[config.mk]
export PLATFORM = asap7
export DESIGN_NAME = seg7_scan_ctrl
export DESIGN_NICKNAME = d
export VERILOG_FILES = /design/src/rtl/seg7_pkg.sv /design/src/rtl/seg7_hex_decode.sv /design/src/rtl/seg7_scan_ctrl.sv
export SDC_FILE = /design/constraint.sdc
export NUM_CORES = 1
export LEC_CHECK = 0
export ABC_AREA = 1
export BUFFER_PORTS_ARGS = -buffer_cell BUFx2_ASAP7_75t_R
export CAP_MARGIN = 20
export CORE_MARGIN = 0.75
export CORE_UTILIZATION = 59
export CORNER = TC
export CTS_CLUSTER_SIZE = 40
export DETAILED_ROUTE_END_ITERATION = 6
export GPL_ROUTABILITY_DRIVEN = 1
export PLACE_DENSITY = 0.86
export SYNTH_ARGS = -nofsm -noshare
export SYNTH_HDL_FRONTEND = slang
export SYNTH_HIERARCHICAL = 1
export SYNTH_MINIMUM_KEEP_SIZE = 0
export SYNTH_SLANG_ARGS = --single-unit
[constraint.sdc]
# times in ps, capacitances in fF
create_clock -name clk -period 518 [get_ports clk]
set_input_delay 103.6 -clock clk [delete_from_list [all_inputs] [get_ports clk]]
set_output_delay 103.6 -clock clk [all_outputs]
set_load 3 [all_outputs]
[src/rtl/seg7_pkg.sv]
// rtl/seg7_pkg.sv - glyph table, segment bit positions and scan state encoding
package seg7_pkg;

    localparam logic [7:0] SEG_OFF = 8'hFF;

    localparam int SEG_A  = 7;
    localparam int SEG_B  = 6;
    localparam int SEG_C  = 5;
    localparam int SEG_D  = 4;
    localparam int SEG_E  = 3;
    localparam int SEG_F  = 2;
    localparam int SEG_G  = 1;
    localparam int SEG_DP = 0;

    // Active-low a..g patterns, element 0 is the glyph for hex 0
    localparam logic [15:0][6:0] GLYPHS = {
        7'b0111000, 7'b0110000, 7'b1000010, 7'b0110001,
        7'b1100000, 7'b0001000, 7'b0000100, 7'b0000000,
        7'b0001111, 7'b0100000, 7'b0100100, 7'b1001100,
        7'b0000110, 7'b0010010, 7'b1001111, 7'b0000001
    };

    typedef enum logic {
        ST_BLANK = 1'b0,
        ST_DRIVE = 1'b1
    } scan_state_e;

    function automatic logic [6:0] hex_glyph(input logic [3:0] nibble);
        return GLYPHS[nibble];
    endfunction

endpackage

[src/rtl/seg7_hex_decode.sv]
// rtl/seg7_hex_decode.sv - combinational nibble to active-low a..g decode
module seg7_hex_decode
    import seg7_pkg::*;
(
    input  logic [3:0] nibble_i,
    output logic [6:0] seg_n_o
);

    assign seg_n_o = hex_glyph(nibble_i);

endmodule

[src/rtl/seg7_scan_ctrl.sv]
// rtl/seg7_scan_ctrl.sv - multiplexed 7-segment scan with blanking and frame-aligned loads
module seg7_scan_ctrl
    import seg7_pkg::*;
#(
    parameter int DIGITS = 4,
    parameter int DWELL  = 50000,
    parameter int BLANK  = 500
) (
    input  logic                  clk,
    input  logic                  rst,
    input  logic                  load_valid,
    output logic                  load_ready,
    input  logic [4*DIGITS-1:0]   value_in,
    input  logic [DIGITS-1:0]     dp_in,
    output logic [7:0]            seg_out,
    output logic [DIGITS-1:0]     dig_out,
    output logic                  frame_tick
);

    localparam int CNT_MAX = (DWELL > BLANK) ? DWELL : BLANK;
    localparam int CW      = (CNT_MAX > 1) ? $clog2(CNT_MAX) : 1;
    localparam int IW      = (DIGITS > 1) ? $clog2(DIGITS) : 1;

    localparam logic [CW-1:0] DWELL_LAST = CW'(DWELL - 1);
    localparam logic [CW-1:0] BLANK_LAST = CW'(BLANK - 1);
    localparam logic [IW-1:0] IDX_LAST   = IW'(DIGITS - 1);

    scan_state_e          state_q, state_d;
    logic [IW-1:0]        idx_q, idx_d;
    logic [CW-1:0]        phase_q, phase_d;
    logic [4*DIGITS-1:0]  disp_val_q, disp_val_d;
    logic [DIGITS-1:0]    disp_dp_q, disp_dp_d;
    logic [4*DIGITS-1:0]  pend_val_q, pend_val_d;
    logic [DIGITS-1:0]    pend_dp_q, pend_dp_d;
    logic                 pend_q, pend_d;
    logic [7:0]           seg_q, seg_d;
    logic [DIGITS-1:0]    dig_q, dig_d;
    logic                 tick_q, tick_d;
    logic                 ready_q, ready_d;

    logic                 boundary;
    logic                 load_fire;
    logic [3:0]           scan_nibble;
    logic [6:0]           glyph_n;

    assign load_fire = load_valid && ready_q;

    always_comb begin
        state_d    = state_q;
        idx_d      = idx_q;
        phase_d    = phase_q + 1'b1;
        disp_val_d = disp_val_q;
        disp_dp_d  = disp_dp_q;
        pend_val_d = pend_val_q;
        pend_dp_d  = pend_dp_q;
        pend_d     = pend_q;
        boundary   = 1'b0;

        case (state_q)
            ST_BLANK: begin
                if (phase_q == BLANK_LAST) begin
                    state_d = ST_DRIVE;
                    phase_d = '0;
                end
            end
            ST_DRIVE: begin
                if (phase_q == DWELL_LAST) begin
                    state_d = ST_BLANK;
                    phase_d = '0;
                    if (idx_q == IDX_LAST) begin
                        idx_d    = '0;
                        boundary = 1'b1;
                    end else begin
                        idx_d = idx_q + 1'b1;
                    end
                end
            end
            default: begin
                state_d = ST_BLANK;
                phase_d = '0;
            end
        endcase

        // Pending only moves to the display on the wrap so a frame never mixes values
        if (boundary && pend_q) begin
            disp_val_d = pend_val_q;
            disp_dp_d  = pend_dp_q;
            pend_d     = 1'b0;
        end

        if (load_fire) begin
            pend_val_d = value_in;
            pend_dp_d  = dp_in;
            pend_d     = 1'b1;
        end

        tick_d  = boundary;
        // Ready stays low through the apply cycle and reopens one cycle later
        ready_d = !pend_d && !(boundary && pend_q);
    end

    assign scan_nibble = disp_val_d[int'(idx_d)*4 +: 4];

    seg7_hex_decode u_decode (
        .nibble_i (scan_nibble),
        .seg_n_o  (glyph_n)
    );

    always_comb begin
        seg_d = SEG_OFF;
        dig_d = '1;
        if (state_d == ST_DRIVE) begin
            dig_d[idx_d]  = 1'b0;
            seg_d[SEG_A]  = glyph_n[6];
            seg_d[SEG_B]  = glyph_n[5];
            seg_d[SEG_C]  = glyph_n[4];
            seg_d[SEG_D]  = glyph_n[3];
            seg_d[SEG_E]  = glyph_n[2];
            seg_d[SEG_F]  = glyph_n[1];
            seg_d[SEG_G]  = glyph_n[0];
            seg_d[SEG_DP] = ~disp_dp_d[idx_d];
        end
    end

    always_ff @(posedge clk) begin
        if (rst) begin
            state_q    <= ST_BLANK;
            idx_q      <= '0;
            phase_q    <= '0;
            disp_val_q <= '0;
            disp_dp_q  <= '0;
            pend_val_q <= '0;
            pend_dp_q  <= '0;
            pend_q     <= 1'b0;
            seg_q      <= SEG_OFF;
            dig_q      <= '1;
            tick_q     <= 1'b0;
            ready_q    <= 1'b1;
        end else begin
            state_q    <= state_d;
            idx_q      <= idx_d;
            phase_q    <= phase_d;
            disp_val_q <= disp_val_d;
            disp_dp_q  <= disp_dp_d;
            pend_val_q <= pend_val_d;
            pend_dp_q  <= pend_dp_d;
            pend_q     <= pend_d;
            seg_q      <= seg_d;
            dig_q      <= dig_d;
            tick_q     <= tick_d;
            ready_q    <= ready_d;
        end
    end

    assign seg_out    = seg_q;
    assign dig_out    = dig_q;
    assign frame_tick = tick_q;
    assign load_ready = ready_q;

endmodule
==> results.md <==
* H-tree Lvls at 3
* HP Start: value_in[4]
* Post-synthesis sequential area ratio at 0.387
* Worst reg2reg path depth at 16
* WHS at slightly above 50 ps
* Clock Tree Root: BUFx2
* Critical Path AT at about 530 ps
* Pre-Repair DR Iteration Count at 3
* Ports at 37
* Layout area overhead at 8.10%
* TritonCTS Sinks at 74
* M3 wire length at around 410 um
* All-Layer GR Usage at 0.0878
* Slew HR at 0.608
* CTS resizes at 0
* CP Cell Sequence: NOR2x2 -> AND2x4 -> INVx1 -> NOR3x2 -> NAND2x2 -> NOR2x1 -> NOR2x2 -> NOR2x1 -> NOR2x1 -> NAND2x2 -> INVx5 -> NOR2x2 -> NOR2x1 -> NOR2x1 -> NOR2x2 -> OR2x2
* Largest net degree at the start of global routing at 33
* Syn_area_per_cell at roughly 0.13 sq um
* Height of the die at ~11 um
* Worst slew pin tran at approximately 130 ps
* Netlist Area Pre-Place at approximately 56 sq um
* Starting Density at 0.608
* Final core occ at 0.657
* Grt ovf at 0
* CP startpoint kind: flip-flop
* Setup TNS at 0 ps
* Hold Crit Class: in -> reg
* Post-synth cell types at 29
* Post-Layout Inst Area at 60.3 sq um
* Status: completed
* Final HPWL DP at 631 um
* Fraction of layout cells with a size suffix above 1 at 0.338
* Crit Reg-Reg Endpoint: seg_out[7]
* Mapped Nets at between 400 and 500
* Fin cells at 529
* Critical-path top delay cell: DFFHQNx1
* Post-route ant nets at 0
* M2 wire length at about 340 um
* Hold path cells at 2
* R2r startpoint: state_q
* # Post-CTS Setup Buffers at 0
* Crit Path Max Fanout at 15
* Yosys warning count at 33
* Max Cap Viol at 0
* Crit path top cell by count: NOR2x1
* Crit path max-delay family: simple AND/OR/NAND/NOR gates
* Die area at 126 sq um
* Pwr dens at 5110 mW/mm^2
* CTS Buf Count at 9
* Worst path required time at 573 ps
* Detail Route M4 WL at roughly 52 um
* Post-Place Cells at about 510
* Reg clk slew, reported paths at ~42 ps
* Yosys reg bits at 74
* N_diodes at 0
* Vias at 3275
* Clock Skews at between 6 and 7 ps
* CP max stage delay at 84 ps
* Post-Route WL at 825 um
* Fin. Hold Viols at 0
* Fin. max-slew vios at 0
* Sum of buffers and inverters on the critical path at 2
* Port Buffers at 36
* CP Class: reg -> reg
* CTS tree: done
* DR WL/cell at between 1.5 and 2 um
* Final worst path period need at 479 ps
* RSZ-0062 raised after global routing: no
* Worst setup path startpoint: state_q
* Placed cell area at 58.7 sq um
* Syn Inst Count at 420
* Leak at between 50 and 60 nW
* Clock Path Buffers at 2
* Via density at 6.19
* Peak Freq at around 2.1 GHz
* Hold Buf Count CTS at 0
* Worst-Skew Late Latency at 67 ps
* Final nets at 477
* Vias in the first global route at 3286
* Worst Hold Path EP: pend_val_q[4]
* Crit. End Element: flip-flop
* Fill cells at between 400 and 500
* Placement Rows at 35
* Die Width at between 10 and 15 um
* Worst R2R Setup Slack at roughly 39 ps
* Final period util at 0.924
* DRC viols at 0
* Max VDD drop at between 0.0015 and 0.002 V
* Core area at roughly 92 sq um
* DR iter-0 viols at 52
* Setup-failing EPs final at 0
* First-pass GRT wire length at between 1 and 1.5 mm
* GPL Wtd Cong at between 0.5 and 0.6
## power by group
part | internal (mW) | switching (mW) | total [mW]
logic | 0.0100 | 0.0107 | 0.0207
registers | 0.173 | 0.00433 | 0.177
clock network | 0.0433 | 0.0672 | 0.111
total | 0.226 | 0.0822 | 0.309
## stage by stage
stage	power (mW)	setup WS, ps
floorplan	0.201	106
global placement	0.205	52.1
detailed placement	0.206	44.9
CTS	0.310	41.8
global route	0.317	22.4
finish	0.309	39.2
## cells in the final DEF (no fill, tap or decap)
cell type   n
NOR2x2     23
AND2x4      3
OR3x1       1
OA21x2     12
BUFx24      1
AOI21x1    21
NAND2x1    50
OA211x2    15
INVx1      39
DFFHQNx1   74
NAND2x2    15
OR2x2       7
NOR3x1      2
NAND3x1     4
INVx5       4
BUFx3       3
OR4x1       2
OAI22x1     3
XOR2x2      2
AO21x1     15
NOR3x2      1
AND2x2     14
BUFx2      45
NOR2x1     64
INVx6       3
OAI21x1    16
AND3x1     12
INVx2       5
AND4x1      1
INVx3       2
## worst max-delay path by stage
stage / to / cells after the start
2_1_floorplan: seg_out[4] / 18
3_3_place_gp: seg_out[7] / 16
3_5_place_dp: seg_out[7] / 16
4_1_cts: seg_out[7] / 16
5_1_grt: seg_out[7] / 16
6_report: seg_out[7] / 16
## cell usage after synthesis
| cell | n | area (sq um) |
|---|---|---|
| AND2x2 | 14 | 1.22 |
| AND2x4 | 3 | 0.437 |
| AND3x1 | 12 | 1.05 |
| AND4x1 | 1 | 0.102 |
| AO21x1 | 15 | 1.31 |
| AOI21x1 | 21 | 2.45 |
| BUFx12f | 4 | 1.05 |
| BUFx2 | 10 | 0.729 |
| BUFx6f | 2 | 0.292 |
| DFFHQNx1 | 74 | 21.6 |
| INVx1 | 39 | 1.71 |
| INVx2 | 5 | 0.292 |
| INVx5 | 1 | 0.102 |
| INVx6 | 2 | 0.233 |
| NAND2x1 | 50 | 4.37 |
| NAND2x2 | 15 | 2.19 |
| NAND3x1 | 4 | 0.642 |
| NOR2x1 | 64 | 5.60 |
| NOR2x2 | 23 | 3.35 |
| NOR3x1 | 2 | 0.321 |
| NOR3x2 | 1 | 0.292 |
| OA211x2 | 15 | 1.75 |
| OA21x2 | 12 | 1.22 |
| OAI21x1 | 16 | 1.87 |
| OAI22x1 | 3 | 0.437 |
| OR2x2 | 7 | 0.612 |
| OR3x1 | 1 | 0.0875 |
| OR4x1 | 2 | 0.204 |
| XOR2x2 | 2 | 0.321 |
## per-layer routing
metal  track usage  up-vias  share of wire
M1               -     1393              -
M2           0.198     1753           0.42
M3           0.179      107           0.50
M4          0.0223       22          0.063
M5          0.0268        0          0.023
M6               0        0              0
M7               0        -              0
## layout make-up
class / instances / area, sq um / area share
Sequential cell: 74 / 21.6 / 0.358
Clock buffer: 10 / 1.09 / 0.0181
Inverter: 47 / 2.33 / 0.0387
Clock inverter: 6 / 0.569 / 0.00942
Tap cell: 70 / 2.04 / 0.0338
Multi-Input combinational cell: 283 / 29.8 / 0.495
Timing Repair Buffer: 39 / 2.89 / 0.0478
## state kept, by name, indices dropped and copies added, names as in the netlist
register / count
pend_q: 1
phase_q: 16
disp_val_q: 16
idx_q: 2
frame_tick: 1
seg_out: 8
disp_dp_q: 4
state_q: 1
load_ready: 1
pend_dp_q: 4
pend_val_q: 16
dig_out: 4
## kinds of logic (layout without fill, tap and decap cells)
family,after synthesis,in the layout,synth area share
XOR/XNOR,2,2,0.00575
buffers and inverters,63,102,0.0789
AND/OR/NAND/NOR,199,199,0.367
flip-flops,74,74,0.387
AO/OA/AOI/OAI,82,82,0.162
(Power assumes the default switching activity.)
